### src/rtl/xb_pkg.sv
// rtl/xb_pkg.sv - shared types, constants and helpers for the stream framer
package xb_pkg;

    localparam logic [15:0] XB_HDR_MAGIC = 16'hCE9C;

    typedef enum logic [2:0] {
        ST_IDLE,
        ST_HEADER,
        ST_TSTAMP,
        ST_PAYLOAD,
        ST_TRAILER
    } state_t;

    function automatic logic [15:0] fold16(input logic [31:0] word);
        return word[31:16] ^ word[15:0];
    endfunction

endpackage

### src/rtl/xb_fold_checksum.sv
// rtl/xb_fold_checksum.sv - 16-bit XOR-fold accumulator with clear and enable
module xb_fold_checksum
    import xb_pkg::*;
(
    input  logic        clk,
    input  logic        srst,
    input  logic        clear,
    input  logic        en,
    input  logic [31:0] din,
    output logic [15:0] sum
);

    // clear wins over en so a new frame always starts from zero
    always_ff @(posedge clk) begin
        if (srst || clear) begin
            sum <= 16'h0000;
        end else if (en) begin
            sum <= sum ^ fold16(din);
        end
    end

endmodule

### src/rtl/xb_stream_framer.sv
// rtl/xb_stream_framer.sv - frames a 32-bit sample stream into header/payload/trailer FIFO writes
// Optional timestamp word after the header: XB_FRAMER_TIMESTAMP_EN
module xb_stream_framer
    import xb_pkg::*;
#(
    parameter int          LEN_W     = 16,
    parameter logic [15:0] HDR_MAGIC = XB_HDR_MAGIC
) (
    input  logic             bus_clk,
    input  logic             srst,
    input  logic             enable,
    input  logic [LEN_W-1:0] frame_len,
    input  logic [31:0]      s_data,
    input  logic             s_valid,
    output logic             s_ready,
    output logic [31:0]      fifo_din,
    output logic             fifo_wr_en,
    input  logic             fifo_full,
    output logic [31:0]      frames_sent,
    output logic             busy
);

    localparam logic [LEN_W-1:0] LEN_ONE = LEN_W'(1);

    state_t           state;
    state_t           state_next;
    logic [LEN_W-1:0] len;
    logic [LEN_W-1:0] cnt;
    logic [LEN_W-1:0] seq;
    logic [15:0]      csum;
    logic             start;
    logic             pay_wr;

`ifdef XB_FRAMER_TIMESTAMP_EN
    logic [31:0] cyc;
    logic [31:0] ts;

    always_ff @(posedge bus_clk) begin
        if (srst) begin
            cyc <= 32'h0;
            ts  <= 32'h0;
        end else begin
            cyc <= cyc + 32'h1;
            if (start) begin
                ts <= cyc;
            end
        end
    end
`endif

    assign start  = (state == ST_IDLE) && enable && s_valid;
    assign pay_wr = (state == ST_PAYLOAD) && s_valid && !fifo_full && !srst;

    always_comb begin
        state_next = state;
        s_ready    = 1'b0;
        fifo_wr_en = 1'b0;
        fifo_din   = 32'h0;
        case (state)
            ST_IDLE: begin
                if (start) begin
                    state_next = ST_HEADER;
                end
            end
            ST_HEADER: begin
                fifo_din   = {HDR_MAGIC, 16'(seq)};
                fifo_wr_en = !fifo_full;
                if (!fifo_full) begin
`ifdef XB_FRAMER_TIMESTAMP_EN
                    state_next = ST_TSTAMP;
`else
                    state_next = ST_PAYLOAD;
`endif
                end
            end
`ifdef XB_FRAMER_TIMESTAMP_EN
            ST_TSTAMP: begin
                fifo_din   = ts;
                fifo_wr_en = !fifo_full;
                if (!fifo_full) begin
                    state_next = ST_PAYLOAD;
                end
            end
`endif
            ST_PAYLOAD: begin
                s_ready    = !fifo_full;
                fifo_din   = s_data;
                fifo_wr_en = s_valid && !fifo_full;
                if (s_valid && !fifo_full && (cnt == len - LEN_ONE)) begin
                    state_next = ST_TRAILER;
                end
            end
            ST_TRAILER: begin
                fifo_din   = {16'(len), csum};
                fifo_wr_en = !fifo_full;
                if (!fifo_full) begin
                    state_next = ST_IDLE;
                end
            end
            default: begin
                state_next = ST_IDLE;
            end
        endcase
        // reset forces every output quiet even before the state register clears
        if (srst) begin
            s_ready    = 1'b0;
            fifo_wr_en = 1'b0;
            fifo_din   = 32'h0;
        end
    end

    assign busy = (state != ST_IDLE) && !srst;

    always_ff @(posedge bus_clk) begin
        if (srst) begin
            state       <= ST_IDLE;
            len         <= '0;
            cnt         <= '0;
            seq         <= '0;
            frames_sent <= 32'h0;
        end else begin
            state <= state_next;
            if (start) begin
                len <= (frame_len == '0) ? LEN_ONE : frame_len;
                cnt <= '0;
            end else if (pay_wr) begin
                cnt <= cnt + LEN_ONE;
            end
            if ((state == ST_TRAILER) && !fifo_full) begin
                seq         <= seq + LEN_ONE;
                frames_sent <= frames_sent + 32'h1;
            end
        end
    end

    xb_fold_checksum u_csum (
        .clk  (bus_clk),
        .srst (srst),
        .clear(start),
        .en   (pay_wr),
        .din  (s_data),
        .sum  (csum)
    );

endmodule
### config.mk
export PLATFORM = asap7
export DESIGN_NAME = xb_stream_framer
export DESIGN_NICKNAME = d
export VERILOG_FILES = /design/src/rtl/xb_pkg.sv /design/src/rtl/xb_fold_checksum.sv /design/src/rtl/xb_stream_framer.sv
export SDC_FILE = /design/constraint.sdc
export NUM_CORES = 1
export LEC_CHECK = 0
export BUFFER_PORTS_ARGS = -buffer_cell BUFx4_ASAP7_75t_R
export CORE_ASPECT_RATIO = 1.2
export CORE_MARGIN = 0.5
export CORE_UTILIZATION = 30
export CORNER = TC
export CTS_CLUSTER_SIZE = 8
export DETAILED_ROUTE_END_ITERATION = 8
export PLACE_DENSITY = 0.47
export SLEW_MARGIN = 20
export SYNTH_ARGS = -nofsm -noshare
export SYNTH_HDL_FRONTEND = slang
export SYNTH_HIERARCHICAL = 1
export SYNTH_MINIMUM_KEEP_SIZE = 0
export SYNTH_SLANG_ARGS = --single-unit
### constraint.sdc
# times in ps, capacitances in fF
create_clock -name bus_clk -period 641 [get_ports bus_clk]
set_input_delay 32.05 -clock bus_clk [delete_from_list [all_inputs] [get_ports bus_clk]]
set_output_delay 32.05 -clock bus_clk [all_outputs]
set_load 2 [all_outputs]
### asap7_excerpts/config.mk
# Some lines of asap7/config.mk
# A value set with ?= is a default, which the design's own settings replace.
export DONT_USE_CELLS          = *x1p*_ASAP7* *xp*_ASAP7*
export DONT_USE_CELLS          += SDF* ICG*
export IO_PLACER_H             ?= M4
export IO_PLACER_V             ?= M5
export MIN_ROUTING_LAYER       ?= M2
export MIN_CLK_ROUTING_LAYER   ?= M4
export MAX_ROUTING_LAYER       ?= M7
### asap7_excerpts/tech.lef
# Some lines of asap7/lef/asap7_tech_1x_201209.lef
LAYER M2
  TYPE ROUTING ;
  DIRECTION HORIZONTAL ;
  WIDTH 0.018 ;
  PITCH 0.045 0.036 ;
END M2
LAYER M3
  TYPE ROUTING ;
  DIRECTION VERTICAL ;
  PITCH 0.036 ;
  WIDTH 0.018 ;
END M3
LAYER M4
  TYPE ROUTING ;
  DIRECTION HORIZONTAL ;
  PITCH 0.048 ;
  WIDTH 0.024 ;
END M4
LAYER M5
  TYPE ROUTING ;
  DIRECTION VERTICAL ;
  PITCH 0.048 ;
  WIDTH 0.024 ;
END M5
LAYER M6
  TYPE ROUTING ;
  DIRECTION HORIZONTAL ;
  PITCH 0.064 ;
  WIDTH 0.032 ;
END M6
LAYER M7
  TYPE ROUTING ;
  DIRECTION VERTICAL ;
  PITCH 0.064 ;
  WIDTH 0.032 ;
  TYPE ROUTING ;
  DIRECTION VERTICAL ;
END M7
# Some lines of asap7/lef/asap7sc7p5t_28_R_1x_220121a.lef
SITE asap7sc7p5t
  CLASS CORE ;
  SIZE 0.054 BY 0.270 ;
END asap7sc7p5t
### asap7_excerpts/setRC.tcl
# Some lines of asap7/setRC.tcl
# kohm/um and fF/um, for estimates until the routed wires are extracted.
set_layer_rc -layer M2 -resistance 4.62311E-02 -capacitance 1.84542E-01
set_layer_rc -layer M3 -resistance 3.63251E-02 -capacitance 1.53955E-01
set_layer_rc -layer M4 -resistance 2.03083E-02 -capacitance 1.89434E-01
set_layer_rc -layer M5 -resistance 1.93005E-02 -capacitance 1.71593E-01
set_layer_rc -layer M6 -resistance 1.18619E-02 -capacitance 1.76146E-01
set_layer_rc -layer M7 -resistance 1.25311E-02 -capacitance 1.47030E-01
set_wire_rc -signal -resistance 3.23151E-02 -capacitance 1.73323E-01
set_wire_rc -clock -resistance 5.13971E-02 -capacitance 1.44549E-01
### asap7_excerpts/cells.lib
/* Excerpt of the cell library that the flow read, with its values unchanged. It holds, for a
   selection of cell families, the type with the most instances after synthesis (run 1). Some cells
   of the worst setup path after layout (run 1) are included. Some of that path's arcs have their
   delay table, in full. All files have the units and conditions of the first. Other cells,
   attributes and tables are omitted. */
/* asap7/lib/NLDM/asap7sc7p5t_INVBUF_RVT_TT_nldm_220122.lib.gz */
library (asap7sc7p5t_INVBUF_RVT_TT_nldm_211120) {
  delay_model : table_lookup;
  capacitive_load_unit (1,ff);
  leakage_power_unit : "1pW";
  time_unit : "1ps";
  voltage_unit : "1V";
  input_threshold_pct_fall : 50;
  input_threshold_pct_rise : 50;
  nom_temperature : 25;
  nom_voltage : 0.7;
  output_threshold_pct_fall : 50;
  output_threshold_pct_rise : 50;
  slew_lower_threshold_pct_fall : 10;
  slew_lower_threshold_pct_rise : 10;
  slew_upper_threshold_pct_fall : 90;
  slew_upper_threshold_pct_rise : 90;
  operating_conditions (PVT_0P7V_25C) {
    process : 1;
    temperature : 25;
    voltage : 0.7;
  }
  lu_table_template (delay_template_7x7_x1) {
    variable_1 : input_net_transition;
    variable_2 : total_output_net_capacitance;
  }
  cell (BUFx3_ASAP7_75t_R) {
    area : 0.08748;
    pin (Y) {
      direction : output;
      function : "A";
      timing () {
        related_pin : "A";
        timing_sense : positive_unate;
        timing_type : combinational;
        cell_fall (delay_template_7x7_x1) {
          index_1 ("5, 10, 20, 40, 80, 160, 320");
          index_2 ("1.44, 2.88, 5.76, 11.52, 23.04, 46.08, 92.16");
          values ( \
            "16.6395, 18.8667, 22.6254, 29.2754, 41.9648, 67.0208, 116.975", \
            "18.3329, 20.5664, 24.3236, 30.9962, 43.6936, 68.7655, 118.733", \
            "22.0225, 24.2364, 27.9728, 34.4761, 47.1618, 72.2073, 122.171", \
            "28.2286, 30.5576, 34.4179, 41.1153, 53.6814, 78.6843, 128.637", \
            "36.802, 39.3076, 43.3931, 50.3196, 63.009, 88.0221, 137.98", \
            "48.5232, 51.374, 55.7983, 62.9923, 75.8811, 100.929, 150.946", \
            "64.3952, 67.6884, 72.6856, 80.5673, 93.6845, 118.575, 168.232" \
          );
        }
      }
    }
    pin (A) {
      direction : input;
      capacitance : 0.62959;
    }
  }
  cell (INVx1_ASAP7_75t_R) {
    area : 0.04374;
    leakage_power () {
      value : 51.1588;
    }
    pin (Y) {
      direction : output;
      function : "!A";
    }
    pin (A) {
      direction : input;
      capacitance : 0.619928;
    }
  }
}
/* asap7/lib/NLDM/asap7sc7p5t_SEQ_RVT_TT_nldm_220123.lib */
library (asap7sc7p5t_SEQ_RVT_TT_nldm_220123) {
  cell (DFFHQNx1_ASAP7_75t_R) {
    area : 0.2916;
    leakage_power () {
      value : 229.737;
    }
    pin (QN) {
      direction : output;
      function : "IQN";
    }
    pin (CLK) {
      direction : input;
      capacitance : 0.474736;
    }
    pin (D) {
      direction : input;
      capacitance : 0.558822;
    }
    ff (IQN,IQNN) {
      clocked_on : "CLK";
      next_state : "!D";
    }
  }
}
/* asap7/lib/NLDM/asap7sc7p5t_SIMPLE_RVT_TT_nldm_211120.lib.gz */
library (asap7sc7p5t_SIMPLE_RVT_TT_nldm_211120) {
  lu_table_template (delay_template_7x7_x1) {
    variable_1 : input_net_transition;
    variable_2 : total_output_net_capacitance;
  }
  cell (AND2x2_ASAP7_75t_R) {
    area : 0.08748;
    pin (Y) {
      direction : output;
      function : "(A * B)";
      timing () {
        related_pin : "B";
        timing_sense : positive_unate;
        timing_type : combinational;
        cell_fall (delay_template_7x7_x1) {
          index_1 ("5, 10, 20, 40, 80, 160, 320");
          index_2 ("1.44, 2.88, 5.76, 11.52, 23.04, 46.08, 92.16");
          values ( \
            "19.0076, 22.1021, 27.4, 37.0981, 55.9564, 93.4625, 168.359", \
            "20.6979, 23.8095, 29.1045, 38.8141, 57.6798, 95.1968, 170.106", \
            "24.3725, 27.4639, 32.7735, 42.4365, 61.305, 98.8263, 173.737", \
            "30.8326, 34.0313, 39.3245, 49.0644, 67.8802, 105.382, 180.273", \
            "39.9316, 43.3393, 48.9381, 58.8166, 77.7734, 115.191, 190.062", \
            "52.7046, 56.5145, 62.5248, 72.6568, 91.5942, 129.17, 203.843", \
            "70.514, 74.9035, 81.5415, 92.181, 111.274, 148.692, 223.792" \
          );
        }
      }
    }
    pin (A) {
      direction : input;
      capacitance : 0.483326;
    }
    pin (B) {
      direction : input;
      capacitance : 0.526322;
    }
  }
  cell (AND3x1_ASAP7_75t_R) {
    area : 0.08748;
    leakage_power () {
      value : 100.76;
    }
    pin (Y) {
      direction : output;
      function : "(A * B * C)";
    }
    pin (A) {
      direction : input;
      capacitance : 0.589755;
    }
    pin (B) {
      direction : input;
      capacitance : 0.553015;
    }
    pin (C) {
      direction : input;
      capacitance : 0.55229;
    }
  }
  cell (NAND2x1_ASAP7_75t_R) {
    area : 0.08748;
    leakage_power () {
      value : 91.2355;
    }
    pin (Y) {
      direction : output;
      function : "(!A) + (!B)";
    }
    pin (A) {
      direction : input;
      capacitance : 0.990183;
    }
    pin (B) {
      direction : input;
      capacitance : 0.990331;
    }
  }
}
Word-level counts from Yosys, hierarchy flattened:

Cells that the tools add are included.

* output and inout port bits: 67
* register bits: 99

* equal/unequal tests: 8
* reductions and logical operators: 18
* add/subtract/negate cells: 4
* bitwise gates (word level): 2
* mux-type cells: 12

Operator list (count)
* 32-bit one-hot mux with 3 select lines: 1
* 16-bit by 1-bit adder with 16-bit output (second input constant): 2
* 32-bit by 1-bit adder with 32-bit output (second input constant): 1
* 32-bit two-way mux: 1
* 16-bit XOR: 2
* 16-bit == test: 1
* 16-bit zero test: 1
* 16-bit two-way mux: 1
* 16-bit by 1-bit subtractor with 16-bit output (second input constant): 1
* 3-bit two-way mux: 4
* 3-bit one-hot mux with 4 select lines: 1
* 1-bit logical AND: 9
* 2-bit by 1-bit inequality test with 1-bit output (second input constant): 2
* 2-bit inequality test (second input constant): 2
* 4-bit AND reduction: 1
* 2-bit OR reduction: 2
* 3-bit by 1-bit == test with 1-bit output (second input constant): 1
* 3-bit by 2-bit == test with 1-bit output (second input constant): 1
* 3-bit == test (second input constant): 1
* 3-bit zero test: 1
* 1-bit two-way mux: 3
* 3-bit nonzero test: 1
* 1-bit zero test: 2
* 1-bit one-hot mux with 2 select lines: 1
* 1-bit logical OR: 1

Longest topological paths before layout:

Gate-level depths: netlist (run 1).

* depth after elaboration: 5
* mapped depth: 10
* depth with buffers taken out: 7

Modules after synthesis:

Netlist (run 1), hierarchy kept.

Modules (own cells, without submodules)
* xb_stream_framer: times used 1, seq. area each 24.203 µm², area each 73.017 µm², cells each 589
* xb_fold_checksum: times used 1, seq. area each 4.666 µm², area each 14.959 µm², cells each 103

Worst setup path after synthesis (run 1):

Ideal clock, no wire load.

* path type: flip-flop to flip-flop
* from: register seq[0]
* to: register seq[15]
* required time: 623.6 ps
* cell stages (with the launch flop): 8
* setup slack: 239.3 ps
* clock period less this slack: 401.7 ps
* arrival: 384.3 ps
* path buffers: 0
* cell sequence: DFFHQNx1 -> OR2x2 -> OR5x1 -> OR5x1 -> OR5x1 -> OR5x1 -> XOR2x2 -> AND2x2

* word-level cells in the longest chain between the ends: 1

RTL lines
* from (decl): line xb_stream_framer.sv:29 `logic [LEN_W-1:0] seq;`
* from (signal assigned): line xb_stream_framer.sv:130 `seq <= seq + LEN_ONE;`
* 16-bit by 1-bit adder with 16-bit output: line xb_stream_framer.sv:130

No other way between the ends.
A chain may end at the register's enable or synchronous reset.

Final worst setup path (run 1):

* from: register state[1]
* to: output fifo_din[13]

* word-level cells in the longest chain between the ends: 3
* elaborated cells between the ends (all ways): 5
* classes of those cells: eq/ne: 3; mux: 2

RTL lines
* from (decl): line xb_stream_framer.sv:25 `state_t state;`
* from (signal assigned): line xb_stream_framer.sv:122 `state <= state_next;`
* 3-bit == test, or another cell as far along: line xb_stream_framer.sv:59 `case (state)`
* 32-bit one-hot mux with 3 select lines *: line xb_stream_framer.sv:59
* 32-bit two-way mux *: line xb_stream_framer.sv:105 `if (srst) begin`
* to (decl): line xb_stream_framer.sv:16 `output logic [31:0] fifo_din,`

Every way passes the cells marked *; elsewhere a longest branch is shown, timed or not.

Use of the excerpt's cells after synthesis (run 1):

Instances and area
* DFFHQNx1: count 99, area 28.868 µm²
* INVx1: count 69, area 3.018 µm²
* NAND2x1: count 61, area 5.336 µm²
* AND3x1: count 53, area 4.636 µm²
* AND2x2: count 50, area 4.374 µm²
* BUFx3: count 1, area 0.087 µm²
* other types (24): count 359, area 41.655 µm²
* all cells: count 692, area 87.976 µm²

Worst setup path after layout (run 1), arc by arc:

Extracted parasitics: loads include the wires, and delays are computed at the effective capacitance, not at the whole load.

* path type: flip-flop to output port
* clock arrival at the launching flip-flop: 66.2 ps

Arcs
* DFFHQNx1: timing arc CLK -> QN, edge in and out rise -> rise, wire delay to the input 0.0 ps, slew at the input 26.9 ps, fanout 2, load 1.67 fF, arc delay 59.9 ps
* BUFx3: timing arc A -> Y, edge in and out rise -> rise, wire delay to the input 0.0 ps, slew at the input 26.8 ps, fanout 17, load 17.04 fF, arc delay 42.2 ps
* INVx2: timing arc A -> Y, edge in and out rise -> fall, wire delay to the input 3.0 ps, slew at the input 58.5 ps, fanout 20, load 22.12 fF, arc delay 55.0 ps
* BUFx3: timing arc A -> Y, edge in and out fall -> fall, wire delay to the input 3.3 ps, slew at the input 92.0 ps, fanout 23, load 22.63 fF, arc delay 57.0 ps
* NAND2x1: timing arc A -> Y, edge in and out fall -> rise, wire delay to the input 13.0 ps, slew at the input 75.2 ps, fanout 1, load 1.37 fF, arc delay 33.1 ps
* OAI21x1: timing arc B -> Y, edge in and out rise -> fall, wire delay to the input 0.2 ps, slew at the input 33.6 ps, fanout 1, load 0.53 fF, arc delay 14.0 ps
* AO32x1: timing arc A3 -> Y, edge in and out fall -> fall, wire delay to the input 0.0 ps, slew at the input 18.4 ps, fanout 1, load 0.98 fF, arc delay 34.7 ps
* AND2x2: timing arc B -> Y, edge in and out fall -> fall, wire delay to the input 0.1 ps, slew at the input 16.4 ps, fanout 1, load 0.58 fF, arc delay 21.2 ps
* BUFx4: timing arc A -> Y, edge in and out fall -> fall, wire delay to the input 0.0 ps, slew at the input 9.5 ps, fanout 1, load 2.07 fF, arc delay 26.7 ps

* arrival: 429.7 ps
* required time: 609.0 ps
* setup slack: 179.2 ps

==> metrics.cfg, run 1 <==
[timing]
fmax_mhz = 2170
worst_slew_pin_slew_ps = 203
period_minus_slack_ps = 462
fin_crit_sh = 0.720
final-hold-violation-count = 0
unrepaired_setup_endpoints_after_global_routing = no
finalMaxSlewViolations = 0
report.final.setup_viol = 0
setup-tns-final_ps = 0
final_critical_path_setup_slack_ps = 179
skew_ps = 4.53
maxSlewHeadroom = 0.365

[placed_design]
number_of_buffers_inserted_by_port_buffering = 119
preCtsSetupSlack_ps = 181
hpwlAfterDp_um = 1560
globalplace.congestion = 0.541

[cts]
worstSkewPairLatency_ps = 68
h-tree-depth = 3
cts.path.max_buffers = 2
clk_transition_reported_paths_ps = 29
cts_setup_buffers = 0
cts.sinks = 99
cts_tree = built
cts_buffers = 9
cts_root_buffer = BUFx4

[floorplan]
initial_utilization = 0.304
num_io_pins = 120
fp.coreArea_um2 = 290
row_count = 69
dieHeight_um = 19.8
die_width_um = 16.6
die_area_um2 = 329

[finish]
diodes = 0
final_standard_cell_utilization_of_the_core = 0.357
area_delta_synth_final_pct = 17.5
final-seq-area_um2 = 28.9
multi_input_comb_area_um2 = 52.4
nNetsFinal = 854
nFillCells = 1418
post_route_cells_drive_above_1_share = 0.389

[yosys]
synth_area_leaders = DFFHQNx1, NAND2x1, XNOR2x2, AND3x1, AND2x2
netlist_area_um2 = 88.0
syn_inst = 692
synthDominantAreaCellType = DFFHQNx1
yosys_register_bits = 99
mappedNetlistNets = 745
synth_top_area_frac = 0.328
ys.warnings.count = 33
yosysSeqAreaShare = 0.328
synthDistinctLibCells = 30
postSynthAreaPerCell_um2 = 0.127

[global_route]
first_global_vias = 6328
grt.total_usage = 0.0755
grt_first_pass_wirelength_um = 3170
grt.overflow.total = 0
grt_max_degree = 57

[job]
max_cap_violations = 0

[worst_hold_path]
holdCritPathClass = in -> reg
hp-start = frame_len[0]

[setup_path]
slowest_stage = DFFHQNx1
worstSetupEndpointType = output port
startpoint = state[1]
startpoint_type = flip-flop
critical_path.reg2reg.startpoint = state[0]
timing.critical_path.max_delay_family = buffers and inverters
critPathMaxFanout = 23
critical_path.most_common_cell = BUFx3
critPathRequiredTime_ps = 609
critical_path.cell_chain = BUFx3 -> INVx2 -> BUFx3 -> NAND2x1 -> OAI21x1 -> AO32x1 -> AND2x2 -> BUFx4
timing.critical_path.buf_inv = 4
delay_of_the_slowest_cell_on_the_worst_path_ps = 60
critPathArrivalTime_ps = 430
worst-setup-path-type = reg -> out

[power]
maximum_vdd_ir_drop_uv = 1120
cellPowerDensity_mw_per_mm2 = 4610
leakagePower_nw = 102

[route]
finalWirelength_um = 2050
num_vias = 6578
ant_nets = 0
avgRoutedWirePerCell_um = 2.17
detail_route.iter0.violations = 177
drc_errors = 0
post_drt_via_cell_ratio = 6.98
drt-pass1-iter-count = 3

[run_status]
status = complete, no violations

[area by class of cell]
| type | count | area share |
|---|---|---|
| flip-flops and latches | 99 | 0.279 |
| well taps | 138 | 0.0389 |
| inverters | 69 | 0.0295 |
| clock buffers | 14 | 0.0141 |
| clock inverters | 1 | 0.000705 |
| multi-input cells | 486 | 0.507 |
| repair buffers | 136 | 0.130 |
[worst register-to-register path, stage by stage (launching register included)]
cell and delay [ps]:
DFFHQNx1 84, NAND2x1 20, OR5x1 75, OR5x1 71
OR5x1 86, OR5x1 63, XNOR2x2 32, AND2x2 19
[synthesized netlist by cell type]
cell type   n
OAI21x1    32
AND2x2     50
BUFx12f     2
XNOR2x1     2
AOI22x1     1
AOI21x1    20
BUFx6f      7
AO32x1     24
OR4x1      19
AND2x4      1
NAND3x1    18
INVx1      69
NAND2x1    61
NOR2x1     14
BUFx2      28
OR5x1      19
OA21x2     14
OR2x2      22
XOR2x2     26
DFFHQNx1   99
AO21x1     21
OR3x1      30
OA211x2    17
BUFx3       1
NOR3x1      3
AND3x1     53
AOI211x1    1
AND4x1      7
XNOR2x2    30
AO221x1     1
[metal layers]
layer  GRT usage  routed length [um]  vias to the layer above
M2         0.167                 810                     3531
M3         0.156                1030                      340
M6             0                   0                        0
M1             -                   -                     2598
M4        0.0162                 114                      109
M7             0                   0                        -
M5        0.0270                  98                        0
[where the power goes]
group | internal [mW] | switching [mW]
logic | 0.0848 | 0.0881
clock network | 0.0389 | 0.0605
registers | 0.193 | 0.0112
[sequential cells by signal, summed over array words and instances (netlist names)]
name,count
frames_sent,32
cnt,16
len,16
seq,16
u_csum/sum,16
state,3
[timing repair]
| item | 4_1_cts | 5_1_grt |
|---|---|---|
| endpoints found under the setup margin | 0 | 0 |
| endpoints found under the hold margin | 10 | 1 |
| hold buffers | 10 | 1 |
| gates resized for setup | 0 | 0 |
[cells in the final DEF, fill, tap and decap left out, drive strengths merged]
| cell | instances |
|---|---|
| OR5 | 19 |
| AOI22 | 1 |
| NAND3 | 18 |
| AND2 | 51 |
| NAND2 | 61 |
| XNOR2 | 32 |
| OAI21 | 32 |
| DFFHQN | 99 |
| OA211 | 17 |
| AND4 | 7 |
| AND3 | 53 |
| AO21 | 21 |
| AOI211 | 1 |
| OR4 | 19 |
| NOR2 | 14 |
| AO32 | 24 |
| AOI21 | 20 |
| AO221 | 1 |
| OA21 | 14 |
| OR2 | 22 |
| BUF | 150 |
| XOR2 | 26 |
| OR3 | 30 |
| NOR3 | 3 |
| INV | 70 |
[final timing paths]
kind | cells after the start | endpoint | slack (ps)
max reg2reg | 7 | frames_sent[31] | 180
max | 8 | fifo_din[13] | 179
min reg2reg | 2 | frames_sent[16] | 69
min | 4 | len[0] | 10
[logic make-up after synthesis]
logic type	share of synthesized area
flops	0.328
simple gates	0.324
compound gates	0.166
xor+xnor	0.106
buf+inv	0.0761
[per-stage QoR]
| step | cells | area, um^2 | hold WS [ps] | power, mW |
|---|---|---|---|---|
| after floorplan | 692 | 88.0 | 42.5 | 0.356 |
| after global placement | 917 | 101 | 68.8 | 0.384 |
| after detailed placement | 917 | 101 | 68.9 | 0.385 |
| after CTS | 942 | 103 | 0.143 | 0.480 |
| after global routing | 943 | 103 | 5.05 | 0.493 |
| final | 943 | 103 | 10.1 | 0.477 |
Note: power is estimated with default switching activity, not from simulation.
==> inputs of run 2 (changes only) <==
--- a/config.mk
+++ b/config.mk
@@ -12,7 +12,7 @@
 export CORNER = TC
 export CTS_CLUSTER_SIZE = 8
 export DETAILED_ROUTE_END_ITERATION = 8
-export PLACE_DENSITY = 0.47
+export PLACE_DENSITY = 0.48
 export SLEW_MARGIN = 20
 export SYNTH_ARGS = -nofsm -noshare
 export SYNTH_HDL_FRONTEND = slang
==> constraint.sdc (replaced) <==
# times in ps, capacitances in fF
create_clock -name bus_clk -period 400 [get_ports bus_clk]
set_input_delay 20 -clock bus_clk [delete_from_list [all_inputs] [get_ports bus_clk]]
set_output_delay 20 -clock bus_clk [all_outputs]
set_load 2 [all_outputs]
==> metrics.cfg, run 2 (synthesis results as in run 1) <==
[route]
num_vias = 6752  ; was 6578
detail_route.iter0.violations = 197  ; was 177
drc_errors = 0  ; unchanged
m4RoutedLength_um = 105  ; was 114 um
dr_wl_m3_um = 1040  ; was 1030 um
finalWirelength_um = 2080  ; was 2050 um
drt-pass1-iter-count = 4  ; was 3
top_layer_used = M5  ; unchanged
m2_length_um = 839  ; was 810 um
ant_nets = 0  ; unchanged
avgRoutedWirePerCell_um = 2.13  ; was 2.17 um
post_drt_via_cell_ratio = 6.91  ; was 6.98

[cts]
cts_tree = built  ; unchanged
cts.sinks = 99  ; unchanged
cts_buffers = 9  ; unchanged
clk_transition_reported_paths_ps = 30  ; was 29 ps
cts.path.max_buffers = 2  ; unchanged
cts_root_buffer = BUFx4  ; unchanged
h-tree-depth = 3  ; unchanged
worstSkewPairLatency_ps = 68  ; about the same

[global_route]
grt_max_degree = 35  ; was 57
grt.total_usage = 0.0776  ; was 0.0755
grt.overflow.total = 0  ; unchanged
grt_first_pass_wirelength_um = 3260  ; was 3170 um
first_global_vias = 6583  ; was 6328

[finish]
most_common_library_cell_in_the_layout_ignoring_fill_and_taps = BUFx4  ; unchanged
multi_input_comb_area_um2 = 52.5  ; was 52.4 um^2
diodes = 0  ; unchanged
commonest_non_fill_non_tap_cells_in_the_layout = BUFx4, DFFHQNx1, INVx1  ; unchanged
largest_register = frames_sent  ; unchanged
final-seq-area_um2 = 28.9  ; unchanged
nNetsFinal = 887  ; was 854
largest_reg_flops = 32  ; unchanged
post_route_cells_drive_above_1_share = 0.414  ; was 0.389
area_delta_synth_final_pct = 21.6  ; was 17.5%
design_area_um2 = 107  ; was 103 um^2
nFillCells = 1448  ; was 1418

[floorplan]
die_width_um = 16.6  ; unchanged
initial_utilization = 0.304  ; unchanged
row_count = 69  ; unchanged
dieHeight_um = 19.8  ; unchanged
die_area_um2 = 329  ; unchanged
num_io_pins = 120  ; unchanged
fp.coreArea_um2 = 290  ; unchanged

[timing]
unrepaired_setup_endpoints_after_global_routing = no  ; unchanged
worst_slew_pin_slew_ps = 133  ; was 203 ps
skew_ps = 4.78  ; was 4.53 ps
final_critical_path_setup_slack_ps = 12.2  ; was 179 ps
fin_crit_sh = 0.970
finalMaxSlewViolations = 0  ; unchanged
maxSlewHeadroom = 0.583  ; was 0.365
period_minus_slack_ps = 388
finalHoldWorstSlack_ps = 4.93  ; was 10.1 ps
fmax_mhz = 2580
final-hold-violation-count = 0  ; unchanged
setup-tns-final_ps = 0  ; unchanged
report.final.setup_viol = 0  ; unchanged

[placed_design]
number_of_buffers_inserted_by_port_buffering = 119  ; unchanged
hpwlAfterDp_um = 1620  ; was 1560 um
preCtsSetupSlack_ps = 15.4  ; was 181 ps
globalplace.congestion = 0.570  ; was 0.541
post_dp_cell_area_um2 = 104  ; was 101 um^2

[setup_path]
worstSetupEndpointType = flip-flop  ; was output port
critPathRequiredTime_ps = 457  ; was 609 ps
worst-setup-path-type = reg -> reg  ; was reg -> out
startpoint_type = flip-flop  ; unchanged
critPathMaxFanout = 8  ; was 23
critPathArrivalTime_ps = 444  ; was 430 ps
r2r_slack_ps = 12  ; was 180 ps

[power]
cellPowerDensity_mw_per_mm2 = 7650  ; was 4610 mW/mm^2
leakagePower_nw = 109  ; was 102 nW
maximum_vdd_ir_drop_uv = 1940  ; was 1120 uV

[job]
max_cap_violations = 0  ; unchanged

[run_status]
status = complete, no violations  ; unchanged

[worst_hold_path]
holdCritPathClass = in -> reg  ; unchanged

run 2: per-stage QoR:
step / util / std cells / power, mW
after floorplan: - / 692 / 0.570
after global placement: 0.358 / 946 / 0.629
after detailed placement: 0.358 / 946 / 0.630
after CTS: 0.368 / 973 / 0.822
after global routing: 0.369 / 977 / 0.847
final: 0.369 / 977 / 0.819
run 2: worst paths after layout:
path / start / end / cells after the start
hold reg to reg: frames_sent[21] / frames_sent[22] / 2
setup reg to reg: frames_sent[0] / frames_sent[31] / 7
setup / recovery: frames_sent[0] / frames_sent[31] / 7
hold / removal: fifo_full / seq[0] / 4
run 2: routing by layer:
metal,up-vias,GRT usage
M1,2666,-
M2,3686,0.169
M3,300,0.161
M4,100,0.0178
M5,0,0.0282
M6,0,0
M7,-,0
run 2: final cells by class:
class | instances | share of cell area
Timing Repair Buffer | 169 | 0.154
Clock inverter | 1 | 0.000954
Clock buffer | 15 | 0.0189
Tap cell | 138 | 0.0376
Multi-Input combinational cell | 486 | 0.490
Inverter | 69 | 0.0285
Sequential cell | 99 | 0.270
run 2: what timing repair did:
action	4_1_cts	5_1_grt
hold buffers	11	4
setup endpoints to repair	0	3
resized for setup	0	2
hold endpoints to repair	11	4
setup buffers	0	0
run 2: power by group:
group	internal (mW)	switching [mW]	leakage, nW	total, mW
logic	0.147	0.153	84.8	0.301
registers	0.309	0.00993	21.7	0.319
clock network	0.0973	0.101	2.81	0.199
run 2: worst max-delay path, cell delays in order (launching register included):
cell and delay (ps):
DFFHQNx1 62, OR2x2 28, OR5x1 51, OR5x1 51, OR5x1 73, OR5x1 59, XNOR2x2 32, AND2x2 19
==> inputs of run 3 (changes only) <==
--- a/config.mk
+++ b/config.mk
@@ -12,10 +12,8 @@
 export CORNER = TC
 export CTS_CLUSTER_SIZE = 8
 export DETAILED_ROUTE_END_ITERATION = 8
-export PLACE_DENSITY = 0.48
+export PLACE_DENSITY = 0.49
 export SLEW_MARGIN = 20
 export SYNTH_ARGS = -nofsm -noshare
 export SYNTH_HDL_FRONTEND = slang
-export SYNTH_HIERARCHICAL = 1
-export SYNTH_MINIMUM_KEEP_SIZE = 0
 export SYNTH_SLANG_ARGS = --single-unit
==> metrics.cfg, run 3 <==
[timing]
finalMaxSlewViolations = 0  ; unchanged
worst_slew_pin_slew_ps = 153  ; was 133 ps
unrepaired_setup_endpoints_after_global_routing = no  ; unchanged
maxSlewHeadroom = 0.521  ; was 0.583
final-hold-violation-count = 0  ; unchanged
setup-tns-final_ps = 0  ; unchanged
fin_crit_sh = 0.941  ; was 0.970
skew_ps = 7.10  ; was 4.78 ps
period_minus_slack_ps = 376  ; was 388 ps
fmax_mhz = 2660  ; was 2580 MHz
report.final.setup_viol = 0  ; unchanged

[yosys]
synth_area_leaders = DFFHQNx1, XNOR2x2, AND3x1, NAND2x1, OR3x1  ; was DFFHQNx1, NAND2x1, XNOR2x2, AND3x1, AND2x2
yosys_register_bits = 99  ; unchanged
syn_inst = 698  ; was 692
synth.cells.most_frequent = DFFHQNx1, AND3x1, NAND2x1  ; was DFFHQNx1, INVx1, NAND2x1
yosysSeqAreaShare = 0.331  ; was 0.328
synthDominantAreaCellType = DFFHQNx1  ; unchanged
synthDistinctLibCells = 31  ; was 30
synth_top_area_frac = 0.331  ; was 0.328
mappedNetlistNets = 751  ; was 745
postSynthAreaPerCell_um2 = 0.125  ; was 0.127 um^2
ys_dominant_reg_cell = DFFHQNx1  ; unchanged
netlist_area_um2 = 87.3  ; was 88.0 um^2
postSynth.asyncResetShare = 0  ; unchanged
yosysMostFrequentCell = DFFHQNx1  ; unchanged
ys.warnings.count = 1  ; was 33

[run_status]
status = complete, no violations  ; unchanged

[route]
avgRoutedWirePerCell_um = 2.11  ; was 2.13 um
finalWirelength_um = 2090  ; was 2080 um
detail_route.iter0.violations = 163  ; was 197
ant_nets = 0  ; unchanged
post_drt_via_cell_ratio = 6.68  ; was 6.91
drt-pass1-iter-count = 4  ; unchanged
drc_errors = 0  ; unchanged
num_vias = 6611  ; was 6752

[cts]
worstSkewPairLatency_ps = 72  ; was 68 ps
clk_transition_reported_paths_ps = 33  ; was 30 ps
cts.sinks = 99  ; unchanged
cts_root_buffer = BUFx4  ; unchanged
cts.path.max_buffers = 2  ; unchanged
cts_buffers = 9  ; unchanged
h-tree-depth = 3  ; unchanged
cts_tree = built  ; unchanged

[global_route]
first_global_vias = 6353  ; was 6583
grt_max_degree = 48  ; was 35
grt.total_usage = 0.0768  ; was 0.0776
grt.overflow.total = 0  ; unchanged
grt_first_pass_wirelength_um = 3200  ; was 3260 um

[job]
max_cap_violations = 0  ; unchanged

[setup_path]
delay_of_the_slowest_cell_on_the_worst_path_ps = 66  ; was 73 ps
worstSetupEndpointType = output port  ; was flip-flop
critPathRequiredTime_ps = 380  ; was 457 ps
timing.critical_path.max_delay_family = buffers and inverters  ; was simple AND/OR/NAND/NOR gates
critical_path.cell_chain = BUFx5 -> INVx2 -> BUFx10 -> OR2x2 -> AO21x1 -> OA21x2 -> NOR2x1 -> BUFx4  ; was OR2x2 -> OR5x1 -> OR5x1 -> OR5x1 -> OR5x1 -> XNOR2x2 -> AND2x2
timing.critical_path.buf_inv = 4  ; was 0
slowest_stage = DFFHQNx1  ; was OR5x1
critPathMaxFanout = 30  ; was 8
worst-setup-path-type = reg -> out  ; was reg -> reg
critPathArrivalTime_ps = 356  ; was 444 ps
startpoint_type = flip-flop  ; unchanged

[power]
maximum_vdd_ir_drop_uv = 2240  ; was 1940 uV
finalPower_mw = 0.626  ; was 0.819 mW
cellPowerDensity_mw_per_mm2 = 5800  ; was 7650 mW/mm^2
leakagePower_nw = 110  ; was 109 nW

[floorplan]
fp.coreArea_um2 = 289  ; was 290 um^2
dieHeight_um = 19.7  ; was 19.8 um
initial_utilization = 0.302  ; was 0.304
num_io_pins = 120  ; unchanged
die_width_um = 16.6  ; about the same
die_area_um2 = 326  ; was 329 um^2
row_count = 69  ; unchanged

[finish]
largest_register = frames_sent  ; unchanged
nNetsFinal = 900  ; was 887
final_standard_cell_utilization_of_the_core = 0.374  ; was 0.369
largest_reg_flops = 32  ; unchanged
multi_input_comb_area_um2 = 52.8  ; was 52.5 um^2
nFillCells = 1436  ; was 1448
commonest_non_fill_non_tap_cells_in_the_layout = BUFx4, DFFHQNx1, AND3x1  ; was BUFx4, DFFHQNx1, INVx1
area_delta_synth_final_pct = 23.5  ; was 21.6%
diodes = 0  ; unchanged
post_route_cells_drive_above_1_share = 0.441  ; was 0.414
finish.cell_count_without_fillers = 989  ; was 977
most_common_library_cell_in_the_layout_ignoring_fill_and_taps = BUFx4  ; unchanged
final-seq-area_um2 = 28.9  ; about the same

[placed_design]
hpwlAfterDp_um = 1600  ; was 1620 um
placed_cells_incl_taps = 936  ; was 946
number_of_buffers_inserted_by_port_buffering = 119  ; unchanged
globalplace.congestion = 0.544  ; was 0.570

[worst_hold_path]
holdCritPathClass = in -> reg  ; unchanged

==> run 3: cell count changes after synthesis, moves of 11 or more <==
cell	before	now
NAND3x1	18	3
NOR2x1	14	38
AND2x2	50	36
AO32x1	24	0
AOI21x1	20	3
INVx1	69	56
OR3x1	30	47
OR2x2	22	37
BUFx2	28	39
==> run 3: where the power goes <==
| group | switching (mW) | internal (mW) | total, mW | leakage [nW] |
|---|---|---|---|---|
| Combinational | 0.0613 | 0.0669 | 0.128 | 85.4 |
| Sequential | 0.00645 | 0.297 | 0.304 | 21.8 |
| Clock | 0.110 | 0.0833 | 0.194 | 2.66 |
| Total | 0.178 | 0.447 | 0.626 | 110 |
==> run 3: timing repair <==
item	in CTS	in global routing
hold buffers	21	16
resized for setup	2	5
endpoints found under the hold margin	21	14
pin swaps	0	0
setup endpoints to repair	12	24
setup buffers	0	1
==> run 3: kinds of logic (layout without fill, tap and decap cells) <==
logic type / count (synthesis) / count (layout) / share of synthesized area
AO/OA/AOI/OAI: 114 / 114 / 0.151
XOR/XNOR: 60 / 60 / 0.111
buffers and inverters: 99 / 252 / 0.0646
flip-flops: 99 / 99 / 0.331
AND/OR/NAND/NOR: 326 / 326 / 0.343
==> run 3: worst paths after layout <==
path / to / cells after the start / slack [ps] / start
worst min register to register: seq[14] / 1 / 63 / seq[14]
worst max register to register: frames_sent[25] / 7 / 30 / frames_sent[1]
worst min-delay path: u_csum.sum[15] / 4 / 3 / s_data[31]
worst max-delay path: fifo_din[14] / 8 / 24 / state[1]
==> run 3: layer usage <==
metal  up-vias  GRT usage  wire, um
M5           0     0.0209        63
M2        3550      0.170       838
M3         316      0.159      1050
M6           0          0         0
M7           -          0         0
M1        2669          -         -
M4          76     0.0226       137
==> run 3: worst min-delay path, stage by stage <==
cell	delay (ps)
BUFx4	21
XNOR2x2	25
OAI21x1	8
AND3x1	16
==> run 3: area by class of cell <==
class | instances | share of cell area
clock buffer | 11 | 0.0145
clock inverter | 4 | 0.00797
inverter | 56 | 0.0230
multi-input combinational | 500 | 0.490
sequential | 99 | 0.268
tap | 138 | 0.0373
timing repair buffer | 181 | 0.160
==> run 3: through the flow <==
step                      cell area [um^2]  setup slack (ps)  hold slack [ps]
after CTS                              107              1.18           0.0741
after global placement                 103              27.8             61.6
after detailed placement               103              25.1             63.0
final                                  108              23.7             2.51
after global routing                   108              7.75           0.0911
after floorplan                       87.3              44.9             39.4
